This run uses the ASAP7 PDK with modified .lib files. The gates' delay, capacitance and power values were changed, so the results differ from those of the original ASAP7. The other PDK files (.lef, .gds, wire RC) are unchanged.

File: config.mk
export PLATFORM = asap7
export DESIGN_NAME = sys_front_end_flat
export DESIGN_NICKNAME = d
export VERILOG_FILES = /design/src/rtl/sys_fe_pkg.sv /design/src/rtl/sys_front_end_if.sv /design/src/rtl/debounce.sv /design/src/rtl/sys_front_end.sv /design/src/flat_wrapper.sv
export SDC_FILE = /design/constraint.sdc
export NUM_CORES = 1
export LEC_CHECK = 0
export BC_NLDM_LIB_FILES = /design/modified/asap7sc7p5t_AO_RVT_FF_nldm_211120.lib /design/modified/asap7sc7p5t_INVBUF_RVT_FF_nldm_220122.lib /design/modified/asap7sc7p5t_OA_RVT_FF_nldm_211120.lib /design/modified/asap7sc7p5t_SIMPLE_RVT_FF_nldm_211120.lib /design/modified/asap7sc7p5t_SEQ_RVT_FF_nldm_220123.lib
export BUFFER_PORTS_ARGS = -buffer_cell BUFx2_ASAP7_75t_R
export CORE_MARGIN = 3
export CORE_UTILIZATION = 35
export CORNER = BC
export DETAILED_ROUTE_END_ITERATION = 12
export PLACE_DENSITY = 0.55
export SKIP_LAST_GASP = 1
export SLEW_MARGIN = 20
export SYNTH_ARGS = -nofsm -noshare
export SYNTH_HDL_FRONTEND = slang
export SYNTH_SLANG_ARGS = --single-unit
File: constraint.sdc
# times in ps, capacitances in fF
create_clock -name SYS_clk -period 160 [get_ports SYS_clk]
set_input_delay 8 -clock SYS_clk [delete_from_list [all_inputs] [get_ports SYS_clk]]
set_output_delay 8 -clock SYS_clk [all_outputs]
set_load 1 [all_outputs]
File: src/rtl/sys_fe_pkg.sv
// sys_fe_pkg: shared definitions for the board front-end that sits between
// the push buttons / slide switches and the single-cycle CPU datapath.
//   fe_state_e    : front-end FSM encoding, also shown on the LEDs
//   NUM_BTN/BTN_* : debounced button lanes and their indices
//   SEL_MAX       : last display-select value before wrapping to 0
//   PC_ALIGN_MASK : clears PC[1:0] so loaded PCs are word aligned
package sys_fe_pkg;

  typedef enum logic [1:0] {
    IDLE = 2'd0,
    RUN  = 2'd1,
    LOAD = 2'd2
  } fe_state_e;

  localparam int NUM_BTN  = 3;
  localparam int BTN_STEP = 0;
  localparam int BTN_LOAD = 1;
  localparam int BTN_SEL  = 2;

  localparam logic [2:0] SEL_MAX       = 3'd7;
  localparam logic [7:0] PC_ALIGN_MASK = 8'hFC;

  function automatic logic [2:0] sel_next(input logic [2:0] s);
    return (s == SEL_MAX) ? 3'd0 : s + 3'd1;
  endfunction

endpackage

File: src/rtl/sys_front_end_if.sv
// sys_front_end_if: board-side inputs and CPU-side outputs of the front-end.
//   master : board / stimulus side (drives buttons and switches)
//   slave  : the front-end itself
//   btn_step, btn_load, btn_sel : raw bouncy push buttons
//   sw_run, sw_pc[7:0]          : slide switches
//   cpu_tick, cpu_load          : CPU clock enable and PC-load strobe
//   cpu_pc_val, cpu_output_sel  : CPU PC load value and display select
//   fe_state[1:0]               : FSM state for LEDs
interface sys_front_end_if;
  logic       btn_step;
  logic       btn_load;
  logic       btn_sel;
  logic       sw_run;
  logic [7:0] sw_pc;
  logic       cpu_tick;
  logic       cpu_load;
  logic [7:0] cpu_pc_val;
  logic [7:0] cpu_output_sel;
  logic [1:0] fe_state;

  modport master (
    output btn_step, btn_load, btn_sel, sw_run, sw_pc,
    input  cpu_tick, cpu_load, cpu_pc_val, cpu_output_sel, fe_state
  );

  modport slave (
    input  btn_step, btn_load, btn_sel, sw_run, sw_pc,
    output cpu_tick, cpu_load, cpu_pc_val, cpu_output_sel, fe_state
  );
endinterface

File: src/rtl/debounce.sv
// debounce: one push-button lane.
//   clk, rst : clock, async active-high reset
//   btn_raw  : raw button level
//   rise     : one-cycle pulse on an accepted 0->1 level change
// The raw level goes through a 2-flop synchroniser; the synchronised level
// replaces the stored level once it has differed for DB_CYCLES consecutive
// cycles. rise is registered on the same edge the stable level flips, i.e.
// DB_CYCLES+2 edges after a clean raw change, so the consumer acts on it at
// edge DB_CYCLES+3.
module debounce #(
  parameter int DB_CYCLES = 16
) (
  input  logic clk,
  input  logic rst,
  input  logic btn_raw,
  output logic rise
);
  localparam int CW = (DB_CYCLES > 1) ? $clog2(DB_CYCLES) : 1;

  logic [1:0]    sync_q;
  logic          stable_q;
  logic [CW-1:0] cnt_q;

  always_ff @(posedge clk or posedge rst) begin
    if (rst) begin
      sync_q   <= '0;
      stable_q <= 1'b0;
      cnt_q    <= '0;
      rise     <= 1'b0;
    end else begin
      sync_q <= {sync_q[0], btn_raw};
      rise   <= 1'b0;
      if (sync_q[1] != stable_q) begin
        // DB_CYCLES-th consecutive differing sample: accept the new level
        if (cnt_q == CW'(DB_CYCLES - 1)) begin
          stable_q <= sync_q[1];
          cnt_q    <= '0;
          rise     <= sync_q[1];
        end else begin
          cnt_q <= cnt_q + CW'(1);
        end
      end else begin
        cnt_q <= '0;
      end
    end
  end
endmodule

File: src/rtl/sys_front_end.sv
// sys_front_end: debounces the step/load/select buttons, synchronises the
// run switch and generates the CPU clock enable, PC load and display select.
//   SYS_clk, SYS_reset : clock, async active-high reset
//   bus (slave)        : buttons/switches in, cpu_* and fe_state out
// All outputs come straight from flops.
module sys_front_end
  import sys_fe_pkg::*;
#(
  parameter int DB_CYCLES = 16,
  parameter int RUN_DIV   = 8
) (
  input  logic           SYS_clk,
  input  logic           SYS_reset,
  sys_front_end_if.slave bus
);
  localparam logic [7:0] DIV_LAST = 8'(RUN_DIV - 1);

  logic [NUM_BTN-1:0] btn_raw, btn_rise;
  logic [1:0]         run_sync;
  logic               run_s;

  fe_state_e  state_q, state_d;
  logic [7:0] div_q, div_d, pc_q, pc_d;
  logic       tick_q, tick_d, load_q, load_d, pend_q, pend_d;
  logic [2:0] sel_q;
  logic       load_req, go_load;

  assign btn_raw = {bus.btn_sel, bus.btn_load, bus.btn_step};

  for (genvar i = 0; i < NUM_BTN; i++) begin : g_btn
    debounce #(.DB_CYCLES(DB_CYCLES)) u_db (
      .clk    (SYS_clk),
      .rst    (SYS_reset),
      .btn_raw(btn_raw[i]),
      .rise   (btn_rise[i])
    );
  end

  assign run_s = run_sync[1];

  // A load that would land right after a tick is held one cycle so that
  // cpu_tick is never high two cycles in a row.
  assign load_req = btn_rise[BTN_LOAD] | pend_q;
  assign go_load  = load_req & ~tick_q;
  assign pend_d   = load_req & tick_q;

  always_comb begin
    state_d = state_q;
    div_d   = '0;
    tick_d  = 1'b0;
    load_d  = 1'b0;
    pc_d    = pc_q;
    case (state_q)
      IDLE: begin
        // load > run > step; a step rising alongside a load is dropped
        if (load_req) begin
          if (go_load) state_d = LOAD;
        end else if (run_s) begin
          state_d = RUN;
        end else if (btn_rise[BTN_STEP]) begin
          tick_d = 1'b1;
        end
      end
      RUN: begin
        if (go_load) begin
          state_d = LOAD;
        end else if (!run_s) begin
          state_d = IDLE;
        end else begin
          div_d  = (div_q == DIV_LAST) ? 8'd0 : div_q + 8'd1;
          tick_d = (div_d == DIV_LAST);
        end
      end
      LOAD:    state_d = run_s ? RUN : IDLE;
      default: state_d = IDLE;
    endcase
    if (state_d == LOAD) begin
      tick_d = 1'b1;
      load_d = 1'b1;
      pc_d   = bus.sw_pc & PC_ALIGN_MASK;
    end
  end

  always_ff @(posedge SYS_clk or posedge SYS_reset) begin
    if (SYS_reset) begin
      run_sync <= '0;
      state_q  <= IDLE;
      div_q    <= '0;
      tick_q   <= 1'b0;
      load_q   <= 1'b0;
      pc_q     <= '0;
      pend_q   <= 1'b0;
      sel_q    <= '0;
    end else begin
      run_sync <= {run_sync[0], bus.sw_run};
      state_q  <= state_d;
      div_q    <= div_d;
      tick_q   <= tick_d;
      load_q   <= load_d;
      pc_q     <= pc_d;
      pend_q   <= pend_d;
      if (btn_rise[BTN_SEL]) sel_q <= sel_next(sel_q);
    end
  end

  assign bus.cpu_tick       = tick_q;
  assign bus.cpu_load       = load_q;
  assign bus.cpu_pc_val     = pc_q;
  assign bus.cpu_output_sel = {5'b0, sel_q};
  assign bus.fe_state       = state_q;
endmodule

File: src/flat_wrapper.sv
// flat-port wrapper written by rule: the top's interface ports become plain ports
module sys_front_end_flat import sys_fe_pkg::*;
#(
  parameter int DB_CYCLES = 16,
  parameter int RUN_DIV   = 8
)
  (SYS_clk, SYS_reset, bus_btn_step, bus_btn_load, bus_btn_sel, bus_sw_run, bus_sw_pc, bus_cpu_tick, bus_cpu_load, bus_cpu_pc_val, bus_cpu_output_sel, bus_fe_state);
  sys_front_end_if bus_i ();
  input  logic SYS_clk;
  input  logic SYS_reset;
  input wire logic [$bits(bus_i.btn_step)-1:0] bus_btn_step;
  input wire logic [$bits(bus_i.btn_load)-1:0] bus_btn_load;
  input wire logic [$bits(bus_i.btn_sel)-1:0] bus_btn_sel;
  input wire logic [$bits(bus_i.sw_run)-1:0] bus_sw_run;
  input wire logic [$bits(bus_i.sw_pc)-1:0] bus_sw_pc;
  output wire logic [$bits(bus_i.cpu_tick)-1:0] bus_cpu_tick;
  output wire logic [$bits(bus_i.cpu_load)-1:0] bus_cpu_load;
  output wire logic [$bits(bus_i.cpu_pc_val)-1:0] bus_cpu_pc_val;
  output wire logic [$bits(bus_i.cpu_output_sel)-1:0] bus_cpu_output_sel;
  output wire logic [$bits(bus_i.fe_state)-1:0] bus_fe_state;
  assign bus_i.btn_step = bus_btn_step;
  assign bus_i.btn_load = bus_btn_load;
  assign bus_i.btn_sel = bus_btn_sel;
  assign bus_i.sw_run = bus_sw_run;
  assign bus_i.sw_pc = bus_sw_pc;
  assign bus_cpu_tick = bus_i.cpu_tick;
  assign bus_cpu_load = bus_i.cpu_load;
  assign bus_cpu_pc_val = bus_i.cpu_pc_val;
  assign bus_cpu_output_sel = bus_i.cpu_output_sel;
  assign bus_fe_state = bus_i.fe_state;
  sys_front_end #(.DB_CYCLES(DB_CYCLES), .RUN_DIV(RUN_DIV)) u_core (.SYS_clk(SYS_clk), .SYS_reset(SYS_reset), .bus(bus_i));
endmodule
File: asap7_excerpts/config.mk
# From asap7/config.mk (excerpt)
# The design's config.mk overrides what is set with ?=.
export DONT_USE_CELLS          = *x1p*_ASAP7* *xp*_ASAP7*
export DONT_USE_CELLS          += SDF* ICG*
export IO_PLACER_H             ?= M4
export IO_PLACER_V             ?= M5
export PLACE_DENSITY ?= 0.60
export MIN_ROUTING_LAYER       ?= M2
export MIN_CLK_ROUTING_LAYER   ?= M4
export MAX_ROUTING_LAYER       ?= M7
File: asap7_excerpts/tech.lef
# From asap7/lef/asap7_tech_1x_201209.lef (excerpt)
LAYER M2
  TYPE ROUTING ;
  DIRECTION HORIZONTAL ;
  WIDTH 0.018 ;
  PITCH 0.045 0.036 ;
END M2
LAYER M3
  TYPE ROUTING ;
  DIRECTION VERTICAL ;
  PITCH 0.036 ;
  WIDTH 0.018 ;
END M3
LAYER M4
  TYPE ROUTING ;
  DIRECTION HORIZONTAL ;
  PITCH 0.048 ;
  WIDTH 0.024 ;
END M4
LAYER M5
  TYPE ROUTING ;
  DIRECTION VERTICAL ;
  PITCH 0.048 ;
  WIDTH 0.024 ;
END M5
LAYER M6
  TYPE ROUTING ;
  DIRECTION HORIZONTAL ;
  PITCH 0.064 ;
  WIDTH 0.032 ;
END M6
LAYER M7
  TYPE ROUTING ;
  DIRECTION VERTICAL ;
  PITCH 0.064 ;
  WIDTH 0.032 ;
  TYPE ROUTING ;
  DIRECTION VERTICAL ;
END M7
# From asap7/lef/asap7sc7p5t_28_R_1x_220121a.lef (excerpt)
SITE asap7sc7p5t
  CLASS CORE ;
  SIZE 0.054 BY 0.270 ;
END asap7sc7p5t
File: asap7_excerpts/setRC.tcl
# From asap7/setRC.tcl (excerpt)
# kohm/um and fF/um, for estimates until the routed wires are extracted.
set_layer_rc -layer M2 -resistance 4.62311E-02 -capacitance 1.84542E-01
set_layer_rc -layer M3 -resistance 3.63251E-02 -capacitance 1.53955E-01
set_layer_rc -layer M4 -resistance 2.03083E-02 -capacitance 1.89434E-01
set_layer_rc -layer M5 -resistance 1.93005E-02 -capacitance 1.71593E-01
set_layer_rc -layer M6 -resistance 1.18619E-02 -capacitance 1.76146E-01
set_layer_rc -layer M7 -resistance 1.25311E-02 -capacitance 1.47030E-01
set_wire_rc -signal -resistance 3.23151E-02 -capacitance 1.73323E-01
set_wire_rc -clock -resistance 5.13971E-02 -capacitance 1.44549E-01
File: asap7_excerpts/modified/cells.lib
/* modified .lib: these are not the original PDK's values */
/* An excerpt, not the whole library; the values are the modified ones that the flow read. Cells:
   for some kinds of gate, the type with the most instances after synthesis (run 1). Some cells of
   the worst setup path after layout (run 1) are included. Some of that path's arcs have their delay
   table, with only the index points near the path's slews and loads. The other tables are samples,
   cut to their first index points. Units and nominal conditions, the same in each file, are given
   once. Everything else is left out. */
/* /design/modified/asap7sc7p5t_AO_RVT_FF_nldm_211120.lib (modified) */
library (asap7sc7p5t_AO_RVT_FF_nldm_211120) {
  delay_model : table_lookup;
  capacitive_load_unit (1,ff);
  leakage_power_unit : "1pW";
  time_unit : "1ps";
  voltage_unit : "1V";
  nom_voltage : 0.77;
  lu_table_template (delay_template_7x7_x1) {
    variable_1 : input_net_transition;
    variable_2 : total_output_net_capacitance;
  }
  cell (AOI21x1_ASAP7_75t_R) {
    area : 0.11664;
    leakage_power () {
      value : 146.235;
    }
    pin (Y) {
      direction : output;
      function : "(!A1 * !B) + (!A2 * !B)";
      timing () {
        related_pin : "A1";
        timing_sense : negative_unate;
        timing_type : combinational;
        cell_rise (delay_template_7x7_x1) {
          index_1 ("5, 10");
          index_2 ("0.36, 0.72, 1.44");
          values ( \
            "7.6989, 9.03564, 11.5826", \
            "8.91177, 10.3978, 12.9889" \
          );
        }
      }
    }
    pin (A1) {
      direction : input;
      capacitance : 0.855455;
      rise_capacitance : 0.844063;
      fall_capacitance : 0.855455;
    }
    pin (A2) {
      direction : input;
      capacitance : 0.751941;
      rise_capacitance : 0.7513;
      fall_capacitance : 0.751941;
    }
    pin (B) {
      direction : input;
      capacitance : 0.856718;
      rise_capacitance : 0.856718;
      fall_capacitance : 0.855;
    }
  }
}
/* /design/modified/asap7sc7p5t_INVBUF_RVT_FF_nldm_220122.lib (modified) */
library (asap7sc7p5t_INVBUF_RVT_FF_nldm_211120) {
  lu_table_template (delay_template_7x7_x1) {
    variable_1 : input_net_transition;
    variable_2 : total_output_net_capacitance;
  }
  power_lut_template (power_template_7x7_x1) {
    variable_1 : input_transition_time;
    variable_2 : total_output_net_capacitance;
  }
  cell (BUFx2_ASAP7_75t_R) {
    area : 0.0729;
    leakage_power () {
      value : 200.921;
    }
    pin (Y) {
      direction : output;
      function : "A";
      timing () {
        related_pin : "A";
        timing_sense : positive_unate;
        timing_type : combinational;
        cell_rise (delay_template_7x7_x1) {
          index_1 ("5, 10, 20");
          index_2 ("1.44, 2.88");
          values ( \
            "12.9613, 15.2973", \
            "14.5188, 16.8487", \
            "17.2788, 19.5942" \
          );
        }
      }
    }
    pin (A) {
      direction : input;
      capacitance : 0.582812;
      rise_capacitance : 0.582812;
      fall_capacitance : 0.582473;
    }
  }
  cell (INVx1_ASAP7_75t_R) {
    area : 0.04374;
    leakage_power () {
      value : 79.2574;
    }
    pin (Y) {
      direction : output;
      function : "!A";
      timing () {
        related_pin : "A";
        timing_sense : negative_unate;
        timing_type : combinational;
        cell_rise (delay_template_7x7_x1) {
          index_1 ("5, 10");
          index_2 ("0.72, 1.44");
          values ( \
            "6.69248, 9.2372", \
            "8.59699, 11.4041" \
          );
        }
      }
      internal_power () {
        related_pin : "A";
        rise_power (power_template_7x7_x1) {
          index_1 ("5, 10, 20");
          index_2 ("0.72, 1.44");
          values ( \
            "0.188898, 0.194547", \
            "0.181876, 0.185276", \
            "0.184329, 0.185658" \
          );
        }
      }
    }
    pin (A) {
      direction : input;
      capacitance : 0.512787;
      rise_capacitance : 0.512759;
      fall_capacitance : 0.512787;
    }
  }
}
/* /design/modified/asap7sc7p5t_OA_RVT_FF_nldm_211120.lib (modified) */
library (asap7sc7p5t_OA_RVT_FF_nldm_211120) {
  lu_table_template (delay_template_7x7_x1) {
    variable_1 : input_net_transition;
    variable_2 : total_output_net_capacitance;
  }
  cell (OAI21x1_ASAP7_75t_R) {
    area : 0.11664;
    leakage_power () {
      value : 152.014;
    }
    pin (Y) {
      direction : output;
      function : "(!A1 * !A2) + (!B)";
      timing () {
        related_pin : "A1";
        timing_sense : negative_unate;
        timing_type : combinational;
        cell_rise (delay_template_7x7_x1) {
          index_1 ("5, 10");
          index_2 ("0.72, 1.44");
          values ( \
            "8.31027, 10.3986", \
            "9.95118, 12.0068" \
          );
        }
      }
    }
    pin (A1) {
      direction : input;
      capacitance : 0.904623;
      rise_capacitance : 0.904623;
      fall_capacitance : 0.894192;
    }
    pin (A2) {
      direction : input;
      capacitance : 0.787612;
      rise_capacitance : 0.786655;
      fall_capacitance : 0.787612;
    }
    pin (B) {
      direction : input;
      capacitance : 1.00659;
      rise_capacitance : 1.00614;
      fall_capacitance : 1.00659;
    }
  }
}
/* /design/modified/asap7sc7p5t_SIMPLE_RVT_FF_nldm_211120.lib (modified) */
library (asap7sc7p5t_SIMPLE_RVT_FF_nldm_250407) {
  lu_table_template (delay_template_7x7) {
    variable_1 : input_net_transition;
    variable_2 : total_output_net_capacitance;
  }
  power_lut_template (power_template_7x7) {
    variable_1 : input_transition_time;
    variable_2 : total_output_net_capacitance;
  }
  cell (AND2x2_ASAP7_75t_R) {
    area : 0.08748;
    cell_leakage_power : 135.256;
    leakage_power () {
      value : 135.256;
    }
    pin (Y) {
      direction : output;
      function : "(A * B)";
      timing () {
        related_pin : "B";
        timing_sense : positive_unate;
        timing_type : combinational;
        cell_rise (delay_template_7x7) {
          index_1 ("5, 10");
          index_2 ("1.44, 2.88");
          values ( \
            "11.6421, 13.6512", \
            "12.8059, 14.8063" \
          );
        }
      }
    }
    pin (A) {
      direction : input;
      capacitance : 0.429801;
      rise_capacitance : 0.429801;
      fall_capacitance : 0.421219;
    }
    pin (B) {
      direction : input;
      capacitance : 0.438528;
      rise_capacitance : 0.437866;
      fall_capacitance : 0.438528;
    }
  }
  cell (NAND2x1_ASAP7_75t_R) {
    area : 0.08748;
    cell_leakage_power : 144.585;
    leakage_power () {
      value : 144.585;
    }
    pin (Y) {
      direction : output;
      function : "(!A) + (!B)";
      timing () {
        related_pin : "A";
        timing_sense : negative_unate;
        timing_type : combinational;
        cell_rise (delay_template_7x7) {
          index_1 ("5, 10");
          index_2 ("0.72, 1.44, 2.88");
          values ( \
            "8.22024, 10.3426, 14.4683", \
            "9.95762, 12.0927, 16.2464" \
          );
        }
      }
    }
    pin (A) {
      direction : input;
      capacitance : 0.981872;
      rise_capacitance : 0.981872;
      fall_capacitance : 0.951232;
    }
    pin (B) {
      direction : input;
      capacitance : 0.9833;
      rise_capacitance : 0.981835;
      fall_capacitance : 0.9833;
    }
  }
  cell (NOR3x1_ASAP7_75t_R) {
    area : 0.16038;
    cell_leakage_power : 65.457;
    leakage_power () {
      value : 65.457;
    }
    pin (Y) {
      direction : output;
      function : "(!A * !B * !C)";
      timing () {
        related_pin : "A";
        timing_sense : negative_unate;
        timing_type : combinational;
        cell_rise (delay_template_7x7) {
          index_1 ("5, 10");
          index_2 ("0.72, 1.44, 2.88");
          values ( \
            "7.33499, 9.59177, 13.9303", \
            "8.82472, 11.1117, 15.4625" \
          );
        }
      }
    }
    pin (A) {
      direction : input;
      capacitance : 1.13383;
      rise_capacitance : 1.13383;
      fall_capacitance : 1.13011;
    }
    pin (B) {
      direction : input;
      capacitance : 1.10323;
      rise_capacitance : 1.0643;
      fall_capacitance : 1.10323;
    }
    pin (C) {
      direction : input;
      capacitance : 1.07219;
      rise_capacitance : 1.02903;
      fall_capacitance : 1.07219;
    }
  }
  cell (OR3x1_ASAP7_75t_R) {
    area : 0.08748;
    cell_leakage_power : 99.7452;
    leakage_power () {
      value : 99.7452;
    }
    pin (Y) {
      direction : output;
      function : "(A) + (B) + (C)";
    }
    pin (A) {
      direction : input;
      capacitance : 0.444513;
      rise_capacitance : 0.444513;
      fall_capacitance : 0.443678;
    }
    pin (B) {
      direction : input;
      capacitance : 0.416967;
      rise_capacitance : 0.408993;
      fall_capacitance : 0.416967;
    }
    pin (C) {
      direction : input;
      capacitance : 0.439462;
      rise_capacitance : 0.430551;
      fall_capacitance : 0.439462;
    }
  }
  cell (OR5x1_ASAP7_75t_R) {
    area : 0.11664;
    pin (Y) {
      direction : output;
      function : "(A) + (B) + (C) + (D) + (E)";
      timing () {
        related_pin : "C";
        timing_sense : positive_unate;
        timing_type : combinational;
        cell_fall (delay_template_7x7) {
          index_1 ("20, 40, 80");
          index_2 ("2.88, 5.76, 11.52");
          values ( \
            "42.0229, 50.7744, 65.9529", \
            "45.4813, 54.2692, 69.4708", \
            "50.8232, 59.8418, 75.3177" \
          );
        }
      }
    }
    pin (A) {
      direction : input;
      capacitance : 0.385791;
      rise_capacitance : 0.385791;
      fall_capacitance : 0.384496;
    }
    pin (B) {
      direction : input;
      capacitance : 0.355285;
      rise_capacitance : 0.347537;
      fall_capacitance : 0.355285;
    }
    pin (C) {
      direction : input;
      capacitance : 0.353922;
      rise_capacitance : 0.345798;
      fall_capacitance : 0.353922;
    }
    pin (D) {
      direction : input;
      capacitance : 0.354198;
      rise_capacitance : 0.345443;
      fall_capacitance : 0.354198;
    }
    pin (E) {
      direction : input;
      capacitance : 0.381921;
      rise_capacitance : 0.372609;
      fall_capacitance : 0.381921;
    }
  }
  cell (TIEHIx1_ASAP7_75t_R) {
    area : 0.04374;
    cell_leakage_power : 2.21401;
    leakage_power () {
      value : 2.21401;
    }
    pin (H) {
      direction : output;
      function : "1";
    }
  }
  cell (XOR2x2_ASAP7_75t_R) {
    area : 0.16038;
    cell_leakage_power : 422.69;
    leakage_power () {
      value : 422.69;
    }
    pin (Y) {
      direction : output;
      function : "(A * !B) + (!A * B)";
      timing () {
        related_pin : "B";
        timing_sense : non_unate;
        timing_type : combinational;
        cell_rise (delay_template_7x7) {
          index_1 ("20, 40");
          index_2 ("1.44, 2.88");
          values ( \
            "37.9921, 41.5074", \
            "43.9267, 47.4264" \
          );
        }
      }
      internal_power () {
        related_pin : "B";
        rise_power (power_template_7x7) {
          index_1 ("5, 10");
          index_2 ("1.44, 2.88, 5.76");
          values ( \
            "1.3127, 1.32641, 1.34903", \
            "1.30027, 1.31675, 1.33465" \
          );
        }
      }
    }
    pin (A) {
      direction : input;
      capacitance : 0.906202;
      rise_capacitance : 0.836034;
      fall_capacitance : 0.906202;
    }
    pin (B) {
      direction : input;
      capacitance : 0.984383;
      rise_capacitance : 0.984383;
      fall_capacitance : 0.978432;
    }
  }
}
/* /design/modified/asap7sc7p5t_SEQ_RVT_FF_nldm_220123.lib (modified) */
library (asap7sc7p5t_SEQ_RVT_FF_nldm_220123) {
  lu_table_template (delay_template_7x7) {
    variable_1 : input_net_transition;
    variable_2 : total_output_net_capacitance;
  }
  power_lut_template (passive_power_template_7x1) {
    variable_1 : input_transition_time;
  }
  cell (DFFASRHQNx1_ASAP7_75t_R) {
    area : 0.37908;
    leakage_power () {
      value : 486.211;
    }
    pin (QN) {
      direction : output;
      function : "IQN";
      timing () {
        related_pin : "CLK";
        timing_sense : non_unate;
        timing_type : rising_edge;
        cell_fall (delay_template_7x7) {
          index_1 ("20, 40");
          index_2 ("2.88, 5.76");
          values ( \
            "39.3463, 46.7621", \
            "42.5323, 49.9541" \
          );
        }
      }
    }
    pin (CLK) {
      direction : input;
      capacitance : 0.392459;
      rise_capacitance : 0.392459;
      fall_capacitance : 0.392307;
      internal_power () {
        when : "(!D * !RESETN * !SETN * !QN)";
        rise_power (passive_power_template_7x1) {
          index_1 ("5, 10, 20");
          values ( \
            "0.411435, 0.405482, 0.399716" \
          );
        }
      }
    }
    pin (D) {
      direction : input;
      capacitance : 0.486275;
      rise_capacitance : 0.486275;
      fall_capacitance : 0.483999;
    }
    pin (RESETN) {
      direction : input;
      capacitance : 0.626269;
      rise_capacitance : 0.626269;
      fall_capacitance : 0.624236;
    }
    pin (SETN) {
      direction : input;
      capacitance : 0.908279;
      rise_capacitance : 0.906446;
      fall_capacitance : 0.908279;
    }
    ff (IQN,IQNN) {
      clear : "!SETN";
      clocked_on : "CLK";
      next_state : "!D";
      preset : "!RESETN";
    }
  }
}
Results with the modified .lib:
### After elaboration in Yosys (flattened, before gate mapping)

Cells that the tools add are included.

| storage, ports and cells | value |
|---|---|
| register bits after elaboration | 48 |
| bits of input ports | 14 |
| output and inout port bits | 20 |
| logic and storage cells | 77 |

| operators by class | value |
|---|---|
| bitwise gates (word level) | 4 |
| eq/ne operators | 12 |
| add/subtract/negate cells | 5 |
| reduce and logical (&&, ||, !) cells | 4 |
| muxes and demuxes | 32 |

Operators with widths:

| operator | count |
|---|---|
| 8-bit two-way mux | 4 |
| 4-bit two-way mux | 6 |
| 8-bit by 3-bit == test with 1-bit output (second input constant) | 2 |
| 1-bit two-way mux | 14 |
| 4-bit by 1-bit adder with 4-bit output (second input constant) | 3 |
| 4-bit == test (second input constant) | 3 |
| 2-bit two-way mux | 5 |
| 8-bit by 1-bit adder with 8-bit output (second input constant) | 1 |
| 2-bit one-hot mux with 3 select lines | 1 |
| 2-bit AND reduction | 3 |
| 2-bit == test (second input constant) | 2 |
| 3-bit by 1-bit adder with 3-bit output (second input constant) | 1 |
| 3-bit == test (second input constant) | 1 |
| 3-bit two-way mux | 1 |
| 1-bit != test | 3 |
| 1-bit bitwise AND | 2 |
| 2-bit by 1-bit == test with 1-bit output (second input constant) | 1 |
| 2-bit logical NOT | 1 |
| 1-bit one-hot mux with 2 select lines | 1 |
| 1-bit inverter | 1 |
| 1-bit OR | 1 |

### Longest topological paths before layout

Gate-level depths: netlist (run 1).

| logic depth | value |
|---|---|
| depth in word-level cells | 7 |
| mapped depth | 5 |
| gate-level depth less buffers | 3 |

### Modules after synthesis

A second synthesis (run 1) with hierarchy kept.

| second synthesis, totals | value |
|---|---|
| cell total of the unflattened synthesis | 192 |
| area total of the unflattened synthesis | 30.633 um2 |

Modules (own cells, without submodules):

| module | area each (um2) | sequential area each (um2) | cells each | instances |
|---|---|---|---|---|
| sys_front_end | 16.548 | 8.719 | 114 | 1 |
| debounce | 4.695 | 3.033 | 26 | 3 |

### Worst setup path after synthesis (run 1)

No wires, ideal clock.

| timing | value |
|---|---|
| kind | reg-to-reg |
| start point | register u_core.g_btn[1].u_db.rise |
| end point | register u_core.div_q[6] |
| stages on the path, launching flop included | 5 |
| setup time | 3.6 ps |
| data required time | 156.4 ps |
| path buffers | 1 |
| slack | 15.2 ps |
| data arrival time | 141.2 ps |
| clock period less this slack | 144.8 ps |
| cells stage by stage | DFFASRHQNx1 NAND2x2 AOI211x1 OA211x2 BUFx6f |

| on the way | value |
|---|---|
| longest elaborated chain between the ends | 4 |

Ends and longest elaborated chain:

| item | RTL line | RTL |
|---|---|---|
| start: declaration | debounce.sv:16 | `output logic rise` |
| start signal: assignment | debounce.sv:38 | `rise <= sync_q[1];` |
| 1-bit OR | sys_front_end.sv:43 | `assign load_req = btn_rise[BTN_LOAD] \| pend_q;` |
| 1-bit bitwise AND | sys_front_end.sv:44 | `assign go_load = load_req & ~tick_q;` |
| 8-bit two-way mux | sys_front_end.sv:65 | `if (go_load) begin` |
| 8-bit two-way mux | sys_front_end.sv:53 | `case (state_q)` |
| named net u_core.div_d[6] | sys_front_end.sv:23 | `logic [7:0] div_q, div_d, pc_q, pc_d;` |
| end signal: assignment | sys_front_end.sv:97 | `div_q <= div_d;` |
| end: declaration | sys_front_end.sv:23 |  |

The timed path passes the listed nets, and every way through them passes these cells.
A chain may end at the register's enable or synchronous reset.

### Final worst setup path (run 1)

| timing | value |
|---|---|
| start point | register u_core.div_q[2] |
| end point | register u_core.div_q[5] |

| on the way | value |
|---|---|
| longest elaborated chain between the ends | 5 |
| elaborated cells between the ends (all ways) | 6 |
| classes of those cells | 1 x add/sub; 1 x eq/ne; 4 x mux |

Ends and longest elaborated chain:

| item | RTL line | RTL |
|---|---|---|
| 8-bit by 1-bit adder with 8-bit output or 8-bit by 3-bit == test with 1-bit output (tied branches) | sys_front_end.sv:70 | `div_d = (div_q == DIV_LAST) ? 8'd0 : div_q + 8'd1;` |
| 8-bit two-way mux (*) | sys_front_end.sv:70 |  |
| 8-bit two-way mux (*) | sys_front_end.sv:67 | `end else if (!run_s) begin` |
| 8-bit two-way mux (*) | sys_front_end.sv:65 |  |
| 8-bit two-way mux (*) | sys_front_end.sv:53 |  |
| named net u_core.div_d[5] | sys_front_end.sv:23 |  |

Mark *: on every way through the listed nets, which the timed path passes. The rest lies on a longest branch.

### Cells and area after synthesis (run 1), for the excerpt's cell types

Cells by type:

| cell type | count | area (um2) |
|---|---|---|
| DFFASRHQNx1 | 47 | 17.817 |
| INVx1 | 33 | 1.443 |
| AND2x2 | 12 | 1.050 |
| BUFx2 | 11 | 0.802 |
| XOR2x2 | 9 | 1.443 |
| OAI21x1 | 7 | 0.816 |
| NAND2x1 | 7 | 0.612 |
| OR3x1 | 7 | 0.612 |
| AOI21x1 | 6 | 0.700 |
| NOR3x1 | 1 | 0.160 |
| OR5x1 | 1 | 0.117 |
| TIEHIx1 | 1 | 0.044 |
| other types (16) | 44 | 4.738 |
| total | 186 | 30.356 |

### Cell delays on the worst setup path of the routed design (run 1)

Extracted parasitics: loads include the wires, and delays are computed at the effective capacitance, not at the whole load.

| launch | value |
|---|---|
| kind | reg-to-reg |
| clock arrival at the launching flip-flop | 39.8 ps |

Arc by arc:

| cell type | arc | edge in and out | input wire delay (ps) | slew at the input (ps) | fanout | output load (fF) | cell delay (ps) | arrival at the output (ps) |
|---|---|---|---|---|---|---|---|---|
| DFFASRHQNx1 | CLK to QN | rise to fall | 0.0 | 27.2 | 5 | 3.08 | 40.9 | 80.7 |
| OR5x1 | C to Y | fall to fall | 0.2 | 21.9 | 4 | 3.19 | 43.2 | 124.1 |
| XOR2x2 | B to Y | fall to rise | 0.3 | 25.5 | 1 | 0.48 | 37.3 | 161.7 |
| AND2x2 | B to Y | rise to rise | 0.0 | 8.5 | 1 | 0.54 | 11.2 | 172.9 |

| at the end point | value |
|---|---|
| data arrival time | 173.0 ps |
| data required time | 189.4 ps |
| slack | 16.5 ps |

Results with the modified .lib:
==> flow_summary.json, run 1 <==
{
  "status": "complete, no violations",
  "setup_violations": 0,
  "start_util": 0.367,
  "internal_power_uw": 479,
  "cellPowerDensity_nw_per_um2": 17000,
  "worstMarginPinSlew_ps": 90.8,
  "min_period_ps": 144,
  "cts_buffers": 5,
  "cts_resized": 0,
  "ant_nets": 0,
  "netlist_area_sq_um": 30.4,
  "path_buf_inv": 0,
  "portBuffers": 24,
  "hold_class": "primary input to register",
  "pre_cts_slack_ps": 20.8,
  "design_area_sq_um": 37.6,
  "cp_cell_sequence": "OR5x1 > XOR2x2 > AND2x2",
  "num_rows": 33,
  "yosysWarnings": 1,
  "dieHeight_microns": 15.3,
  "grt-ovfl-total": 0,
  "tns_ps": 0,
  "drtIter0Drc": 77,
  "cts_max_level": 2,
  "place.gp.congestion": 0.520,
  "ioPinCount": 34,
  "syn_to_final_growth_pct": 23.7,
  "cts-root-buf": "BUFx2",
  "critical_path.startpoint_type": "register",
  "grtUsageTotal": 0.0279,
  "ys_ff_latch": 47,
  "path_class": "register to register",
  "final_max_slew_viol_count": 0,
  "async_flop_share": 1.00,
  "synthDistinctLibCells": 28,
  "critPathMaxStageDelay_ps": 43,
  "max_freq_ghz": 6.97,
  "p_total_uw": 639,
  "clockBufferDepth": 2,
  "postSynthAreaPerCell_sq_um": 0.163,
  "yosys.area.top_type": "DFFASRHQNx1",
  "switching_share": 0.250,
  "synth_ff_type": "DFFASRHQNx1",
  "clock_skew_ps": 4.35,
  "synth_most_common_cell": "DFFASRHQNx1",
  "power_frac_comb": 0.113,
  "ir_drop_uv": 4110,
  "dr.pass1.iters": 2,
  "post_dp_cell_area_sq_um": 35.6,
  "wl_microns": 508,
  "core-area_sq_um": 82.8,
  "seq_area_frac_synth": 0.587,
  "wire_per_inst_microns": 1.47,
  "holdWs_ps": 3.57,
  "slowest_stage": "OR5x1",
  "dr_total_vias": 1837,
  "yosys-top-cells-count": "DFFASRHQNx1, INVx1, AND2x2, AND3x1, BUFx2",
  "synthCells": 186,
  "grt_pass1_wl_microns": 834,
  "fillCellCount": 440,
  "clock_power_share": 0.287,
  "nets": 294,
  "netlist.area_leader.share": 0.587,
  "power_switching_uw": 160,
  "hold_viol_final": 0,
  "drive_gt1_frac": 0.307,
  "diodes": 0,
  "clkSinkCount": 47,
  "synth.area.top_cells": "DFFASRHQNx1, INVx1, XOR2x2",
  "clock_latency_ps": 40,
  "cts_tree": "built",
  "cap_violations": 0,
  "leakage_uw": 0.0362,
  "cp.arrival_ps": 173,
  "period_share": 0.897,
  "first_global_vias": 1731,
  "die_w_microns": 15.3,
  "crit_fanout": 5,
  "viasPerCell": 5.31,
  "clkTransAtPathRegs_ps": 27,
  "maxSlewHeadroom": 0.716,
  "grt_start_max_net_pins": 48,
  "critPathCaptureType": "register",
  "die_area_sq_um": 234,
  "route.detailed.drc": 0,
  "setup_slack_ps": 16.5,
  "pwr-share-seq": 0.600,
  "hpwl_microns": 380,
  "cp_top_family": "simple AND/OR/NAND/NOR gates",
  "rsz0062_at_grt": "false",
  "crit_required_ps": 189
}
-- cell families after synthesis --
logic type / after synthesis / synth area share
other: 2 / 0.00288
and+or+nand+nor: 57 / 0.179
DFF: 47 / 0.587
buffers and inverters: 47 / 0.0874
AOI/OAI and AO/OA: 23 / 0.0908
xor gates and xnor gates: 10 / 0.0528
-- final timing paths --
| kind | from | end | slack (ps) | depth (start not counted) |
|---|---|---|---|---|
| setup / recovery | u_core.div_q[2]$_DFF_PP0_ | u_core.div_q[5]$_DFF_PP0_ | 16 | 3 |
| hold / removal | bus_btn_load | u_core.g_btn[1].u_db.sync_q[0]$_DFF_PP0_ | 4 | 4 |
| setup reg to reg | u_core.div_q[2]$_DFF_PP0_ | u_core.div_q[5]$_DFF_PP0_ | 16 | 3 |
| hold reg to reg | u_core.g_btn[0].u_db.sync_q[0]$_DFF_PP0_ | u_core.g_btn[0].u_db.sync_q[1]$_DFF_PP0_ | 25 | 1 |
| max in group asynchronous | SYS_reset | u_core.g_btn[0].u_db.cnt_q[3]$_DFF_PP0_ | 125 | 4 |
| min in group asynchronous | SYS_reset | u_core.g_btn[0].u_db.cnt_q[0]$_DFF_PP0_ | 11 | 4 |
-- worst register-to-register path: cells and delay by family, from the launching register on --
family | cells | stage delay (ps)
XOR/XNOR | 1 | 38
flip-flops | 1 | 41
AND/OR/NAND/NOR | 2 | 55
-- area by class of cell --
class,instances,area [sq um],share of cell area
tie cells,54,2.36,0.0629
well taps,66,1.92,0.0512
repair buffers,48,3.57,0.0951
multi-input cells,90,9.80,0.261
flip-flops and latches,47,17.8,0.474
inverters,34,1.56,0.0415
clock buffers,5,0.365,0.00970
clock inverters,2,0.160,0.00427
-- layout by cell type (no fill, tap or decap), types with 2 or more instances in the layout --
| cell | instances |
|---|---|
| BUFx2 | 48 |
| INVx1 | 33 |
| AOI21x1 | 6 |
| XOR2x2 | 9 |
| TIEHIx1 | 47 |
| AOI211x1 | 2 |
| OA21x2 | 4 |
| DFFASRHQNx1 | 47 |
| OAI21x1 | 7 |
| AND4x1 | 9 |
| BUFx3 | 5 |
| OR4x1 | 4 |
| AND2x2 | 12 |
| NAND2x1 | 7 |
| OR3x1 | 7 |
| OA211x2 | 2 |
| AND3x1 | 12 |
| TIELOx1 | 7 |
-- through the flow --
stage	cells	util
after floorplan	238	-
after global placement	320	0.431
after detailed placement	320	0.431
after CTS	345	0.453
after global routing	346	0.454
final	346	0.454
-- timing repair --
| action | in CTS | in global routing |
|---|---|---|
| setup buffers | 0 | 0 |
| endpoints found under the setup margin | 0 | 0 |
| hold endpoints to repair | 10 | 1 |
| hold buffers | 18 | 1 |
-- power groups by stage --
| stage | clock (uW) | combinational, uW | sequential [uW] |
|---|---|---|---|
| finish | 183 | 72.0 | 383 |
| global route | 204 | 77.5 | 385 |
| CTS | 191 | 71.3 | 384 |
| detailed placement | 0 | 59.4 | 395 |
| global placement | 0 | 59.2 | 395 |
| floorplan | 0 | 48.0 | 395 |
-- routing by layer --
layer	global-route usage	part of all wire	wire length [microns]	vias up
M1	-	-	-	724
M2	0.0609	0.41	209	998
M3	0.0504	0.43	220	94
M4	0.0154	0.10	51	21
M5	0.0105	0.053	27	0
M6	0	0	0	0
M7	0	0	0	-
-- flip-flops by register name, summed over array words and instances (netlist names), 2 cells and up --
register,count
u_core.div_q,8
u_core.sel_q,3
u_core.bus.cpu_pc_val,6
u_core.g_btn.u_db.stable_q,3
u_core.g_btn.u_db.sync_q,6
u_core.run_sync,2
u_core.g_btn.u_db.cnt_q,12
u_core.g_btn.u_db.rise,3
Power figures use the tool's default switching activity.
==> run 2: changes to the inputs <==
==> constraint.sdc (replaced) <==
# times in ps, capacitances in fF
create_clock -name SYS_clk -period 160 [get_ports SYS_clk]
set_input_delay 24 -clock SYS_clk [delete_from_list [all_inputs] [get_ports SYS_clk]]
set_output_delay 24 -clock SYS_clk [all_outputs]
set_load 1 [all_outputs]
Results with the modified .lib:
==> run 2 against run 1 <==
Compared with the run above:
- combinational power decreased by 10%
- non-clock buffer count decreased by 11
- sequential power about the same
- maximum frequency decreased by 4.4%
- flip-flop and latch count unchanged
- final cell count decreased by 2.9%
- power increased by 4.3%
- count of clock-buffer cells in the layout increased by 2
- critical endpoint is now bus_cpu_tick
==> flow_summary.json, run 2 (synthesis gave the netlist of run 1 again) <==
{
  "critical_path.startpoint_type": "register",
  "first_global_vias": 1627,
  "largestRegisters": "u_core.g_btn.u_db.cnt_q: 12 flops, u_core.div_q: 8 flops",
  "period_share": 0.938,
  "cp_top_family": "flip-flops",
  "final_max_slew_viol_count": 0,
  "cp_cell_sequence": "INVx1 > BUFx2",
  "clkSinkCount": 47,
  "maxSlewHeadroom": 0.714,
  "dr_total_vias": 1775,
  "rsz0062_at_grt": "false",
  "wire_per_inst_microns": 1.50,
  "drtIter0Drc": 39,
  "tns_ps": 0,
  "grt-ovfl-total": 0,
  "clock_skew_ps": 3.50,
  "start_util": 0.367,
  "clockBufferDepth": 2,
  "viasPerCell": 5.28,
  "cap_violations": 0,
  "largest_reg_flops": 12,
  "dr.pass1.iters": 2,
  "path_buf_inv": 2,
  "setup_slack_ps": 9.89,
  "die_area_sq_um": 234,
  "critPathMaxStageDelay_ps": 50,
  "cp.arrival_ps": 126,
  "syn_to_final_growth_pct": 21.5,
  "grt_pass1_wl_microns": 819,
  "grt_start_max_net_pins": 48,
  "place.gp.congestion": 0.514,
  "die_w_microns": 15.3,
  "nets": 283,
  "route.detailed.drc": 0,
  "clkTransAtPathRegs_ps": 25,
  "wl_microns": 504,
  "final_cell_mix": "DFFASRHQNx1, TIEHIx1, BUFx2, INVx1",
  "cts-root-buf": "BUFx2",
  "ant_nets": 0,
  "leakage_uw": 0.0353,
  "ioPinCount": 34,
  "setup_violations": 0,
  "dieHeight_microns": 15.3,
  "cts_tree": "built",
  "core-area_sq_um": 82.8,
  "diodes": 0,
  "cts_buffers": 5,
  "min_period_ps": 150,
  "pre_cts_slack_ps": 20.6,
  "clock_latency_ps": 39,
  "max_freq_ghz": 6.66,
  "critPathCaptureType": "primary output",
  "slowest_stage": "DFFASRHQNx1",
  "portBuffers": 24,
  "ir_drop_uv": 4590,
  "path_class": "register to primary output",
  "num_rows": 33,
  "cts_resized": 0,
  "holdBufCountCts": 8,
  "drive_gt1_frac": 0.278,
  "largest_register": "u_core.g_btn.u_db.cnt_q",
  "hold_viol_final": 0,
  "hold_class": "primary input to register",
  "cellPowerDensity_nw_per_um2": 18100,
  "hpwl_microns": 378,
  "grtUsageTotal": 0.0275,
  "crit_fanout": 11,
  "worstMarginPinSlew_ps": 91.5,
  "crit_required_ps": 136,
  "cts_max_level": 2,
  "status": "complete, no violations",
  "postCtsSetupBuffers": 0
}
-- run 2: cell count changes in the layout (fill, tap and decap cells not counted), sizes merged --
cell	change
BUF	-9
INV	-1
-- run 2: layer usage --
metal | global-route usage | wire, microns | vias up
M6 | 0 | 0 | 0
M5 | 0.0134 | 30 | 0
M7 | 0 | 0 | -
M1 | - | - | 703
M4 | 0.0161 | 50 | 17
M2 | 0.0616 | 213 | 984
M3 | 0.0453 | 209 | 71
-- run 2: layout make-up --
| cell class | count | area, sq um |
|---|---|---|
| inverter | 34 | 1.56 |
| clock buffer | 7 | 0.598 |
| fill | 460 | 45.9 |
| timing repair buffer | 37 | 2.77 |
| sequential | 47 | 17.8 |
| multi-input combinational | 90 | 9.80 |
| tie | 54 | 2.36 |
| clock inverter | 1 | 0.0437 |
| tap | 66 | 1.92 |
-- run 2: final timing paths --
| check | slack [ps] | to | cells past startpoint | start |
|---|---|---|---|---|
| max in group asynchronous | 118 | u_core.bus.cpu_load$_DFF_PP0_ | 3 | SYS_reset |
| setup / recovery | 10 | bus_cpu_tick | 2 | u_core.bus.cpu_tick$_DFF_PP0_ |
| hold reg to reg | 23 | u_core.g_btn[0].u_db.sync_q[1]$_DFF_PP0_ | 1 | u_core.g_btn[0].u_db.sync_q[0]$_DFF_PP0_ |
| hold / removal | 9 | u_core.run_sync[0]$_DFF_PP0_ | 3 | bus_sw_run |
| min in group asynchronous | 16 | u_core.g_btn[2].u_db.stable_q$_DFFE_PP0P_ | 3 | SYS_reset |
| setup reg to reg | 19 | u_core.div_q[5]$_DFF_PP0_ | 3 | u_core.div_q[2]$_DFF_PP0_ |
-- run 2: power breakdown --
part           internal [uW]  total (uW)  switching, uW  leakage, uW
logic                   35.5        64.8           29.2       0.0212
clock network            105         218            113     0.000994
registers                373         383           10.2       0.0131
total                    514         666            152       0.0353
-- run 2: worst min-delay path: stages --
cell and delay [ps]:
BUFx2 10, BUFx2 12, BUFx2 12
-- run 2: metrics by stage --
stage                     instances  utilization  total power [uW]  hold WS (ps)  cell area [sq um]
after floorplan                 238            -               443          16.3               32.6
after global placement          320        0.431               454          25.4               35.6
after detailed placement        320        0.431               454          25.3               35.6
after CTS                       336        0.446               673          7.49               36.9
after global routing            336        0.446               691          5.28               36.9
final                           336        0.446               666          8.71               36.9
==> run 3: changes to the inputs <==
clock period = 180 ps   (was 160 ps; I/O delays follow)
Results with the modified .lib:
==> run 3 against run 2 <==
Compared with the run above:
- routed wire length is 3.2% lower
- critical path type unchanged
- global-route usage is 0.097 points lower
- die area stayed put
- cell area is 0.91% lower
- critical endpoint unchanged
- non-clock buffer count is 3 lower
- critical path depth stayed put
- register-to-register slack better by 19 ps
- power is 15% lower
- sequential power is 11% lower
- hold slack better by 2.8 ps
==> flow_summary.json, run 3 (synthesis gave the netlist of run 1 again) <==
{
  "crit_required_ps": 153,
  "clockBufferDepth": 2,
  "seq_area_sq_um": 17.8,
  "clock_latency_ps": 39,
  "maxSlewHeadroom": 0.727,
  "top_usage_layer": "M2",
  "drive_gt1_frac": 0.266,
  "post_dp_cell_area_sq_um": 35.4,
  "max_freq_ghz": 6.59,
  "crit_fanout": 11,
  "path_class": "register to primary output",
  "status": "complete, no violations",
  "dieHeight_microns": 15.3,
  "ant_nets": 0,
  "globalRoutem3Util": 0.0464,
  "critical_path.startpoint_type": "register",
  "design_area_sq_um": 36.5,
  "hold_class": "primary input to register",
  "cts_resized": 0,
  "fillCellCount": 432,
  "clkTransAtPathRegs_ps": 24,
  "grt-ovfl-total": 0,
  "wl_microns": 488,
  "first_global_vias": 1591,
  "holdWs_ps": 11.5,
  "dr_total_vias": 1772,
  "ioPinCount": 34,
  "syn_to_final_growth_pct": 20.4,
  "clock_skew_ps": 3.16,
  "critPathCaptureType": "primary output",
  "final_cell_mix": "DFFASRHQNx1, TIEHIx1, BUFx2, INVx1",
  "grtUsageTotal": 0.0266,
  "worstMarginPinSlew_ps": 87.2,
  "place.gp.congestion": 0.527,
  "min_period_ps": 152,
  "cts_tree": "built",
  "leakage_uw": 0.0341,
  "tns_ps": 0,
  "viasPerCell": 5.32,
  "setup_violations": 0,
  "portBuffers": 24,
  "rsz0062_at_grt": "false",
  "multi_input_area_sq_um": 9.80,
  "route.detailed.drc": 0,
  "cap_violations": 0,
  "grtUsagem2": 0.0597,
  "core-area_sq_um": 82.8,
  "largestRegisters": "u_core.g_btn.u_db.cnt_q: 12 flops, u_core.div_q: 8 flops",
  "largest_reg_flops": 12,
  "m4_usage": 0.0151,
  "ir_drop_uv": 3660,
  "grt_start_max_net_pins": 48,
  "wire_per_inst_microns": 1.47,
  "num_rows": 33,
  "final_max_slew_viol_count": 0,
  "cts-root-buf": "BUFx2",
  "clkSinkCount": 47,
  "period_share": 0.843,
  "die_w_microns": 15.3,
  "drtIter0Drc": 40,
  "nets": 280,
  "diodes": 0,
  "cp.arrival_ps": 125,
  "dp.cells": 317,
  "largest_register": "u_core.g_btn.u_db.cnt_q",
  "die_area_sq_um": 234,
  "cellPowerDensity_nw_per_um2": 15500,
  "cts_buffers": 5,
  "p_total_uw": 567,
  "dr.pass1.iters": 2,
  "grt_pass1_wl_microns": 793,
  "hpwl_microns": 369,
  "hold_viol_final": 0,
  "start_util": 0.367,
  "instances_no_fill": 333,
  "cts_max_level": 2
}
==> run 3: changes by cell type in the layout (fill, tap and decap cells not counted), sizes merged <==
cell / before / now
INV: 35 / 36
BUF: 44 / 40
==> run 3: final timing paths <==
path                            slack [ps]                                startpoint  depth (start not counted)                                  endpoint
worst max-delay path                    28             u_core.bus.cpu_tick$_DFF_PP0_                          2                              bus_cpu_tick
worst min-delay path                    11                               bus_btn_sel                          3  u_core.g_btn[2].u_db.sync_q[0]$_DFF_PP0_
worst max register to register          38                 u_core.div_q[1]$_DFF_PP0_                          3                 u_core.div_q[5]$_DFF_PP0_
worst min register to register          25  u_core.g_btn[2].u_db.sync_q[0]$_DFF_PP0_                          1  u_core.g_btn[2].u_db.sync_q[1]$_DFF_PP0_
max in group asynchronous              138                                 SYS_reset                          3   u_core.g_btn[1].u_db.cnt_q[1]$_DFF_PP0_
min in group asynchronous               21                                 SYS_reset                          3   u_core.g_btn[2].u_db.cnt_q[3]$_DFF_PP0_
==> run 3: repair_timing <==
item | CTS | global route
setup buffers | 0 | 0
endpoints found under the hold margin | 4 | 0
hold buffers | 8 | 0
==> run 3: worst max-delay path: stages, from the launching register on <==
cell and delay, ps:
DFFASRHQNx1 51, INVx1 18, BUFx2 18
==> run 3: final cells by class <==
| type | count | share of cell area |
|---|---|---|
| clock buffers | 6 | 0.0132 |
| clock inverters | 2 | 0.00239 |
| inverters | 34 | 0.0427 |
| multi-input cells | 90 | 0.268 |
| flip-flops and latches | 47 | 0.488 |
| well taps | 66 | 0.0527 |
| tie cells | 54 | 0.0646 |
| repair buffers | 34 | 0.0686 |
==> run 3: routing by layer <==
metal | routed length [microns] | up-vias
M1 | - | 697
M2 | 209 | 992
M3 | 210 | 67
M4 | 44 | 16
M5 | 23 | 0
M6 | 0 | 0
M7 | 0 | -
==> run 3: stage by stage <==
step / worst slack [ps] / utilization
floorplan: 35.2 / -
global placement: 41.5 / 0.428
detailed placement: 39.5 / 0.428
CTS: 26.2 / 0.442
global route: 19.1 / 0.442
finish: 28.3 / 0.442
==> run 3: power by group <==
part           internal, uW  switching, uW
clock                  69.8            100
sequential              332           9.98
combinational          30.3           24.8
total                   432            135
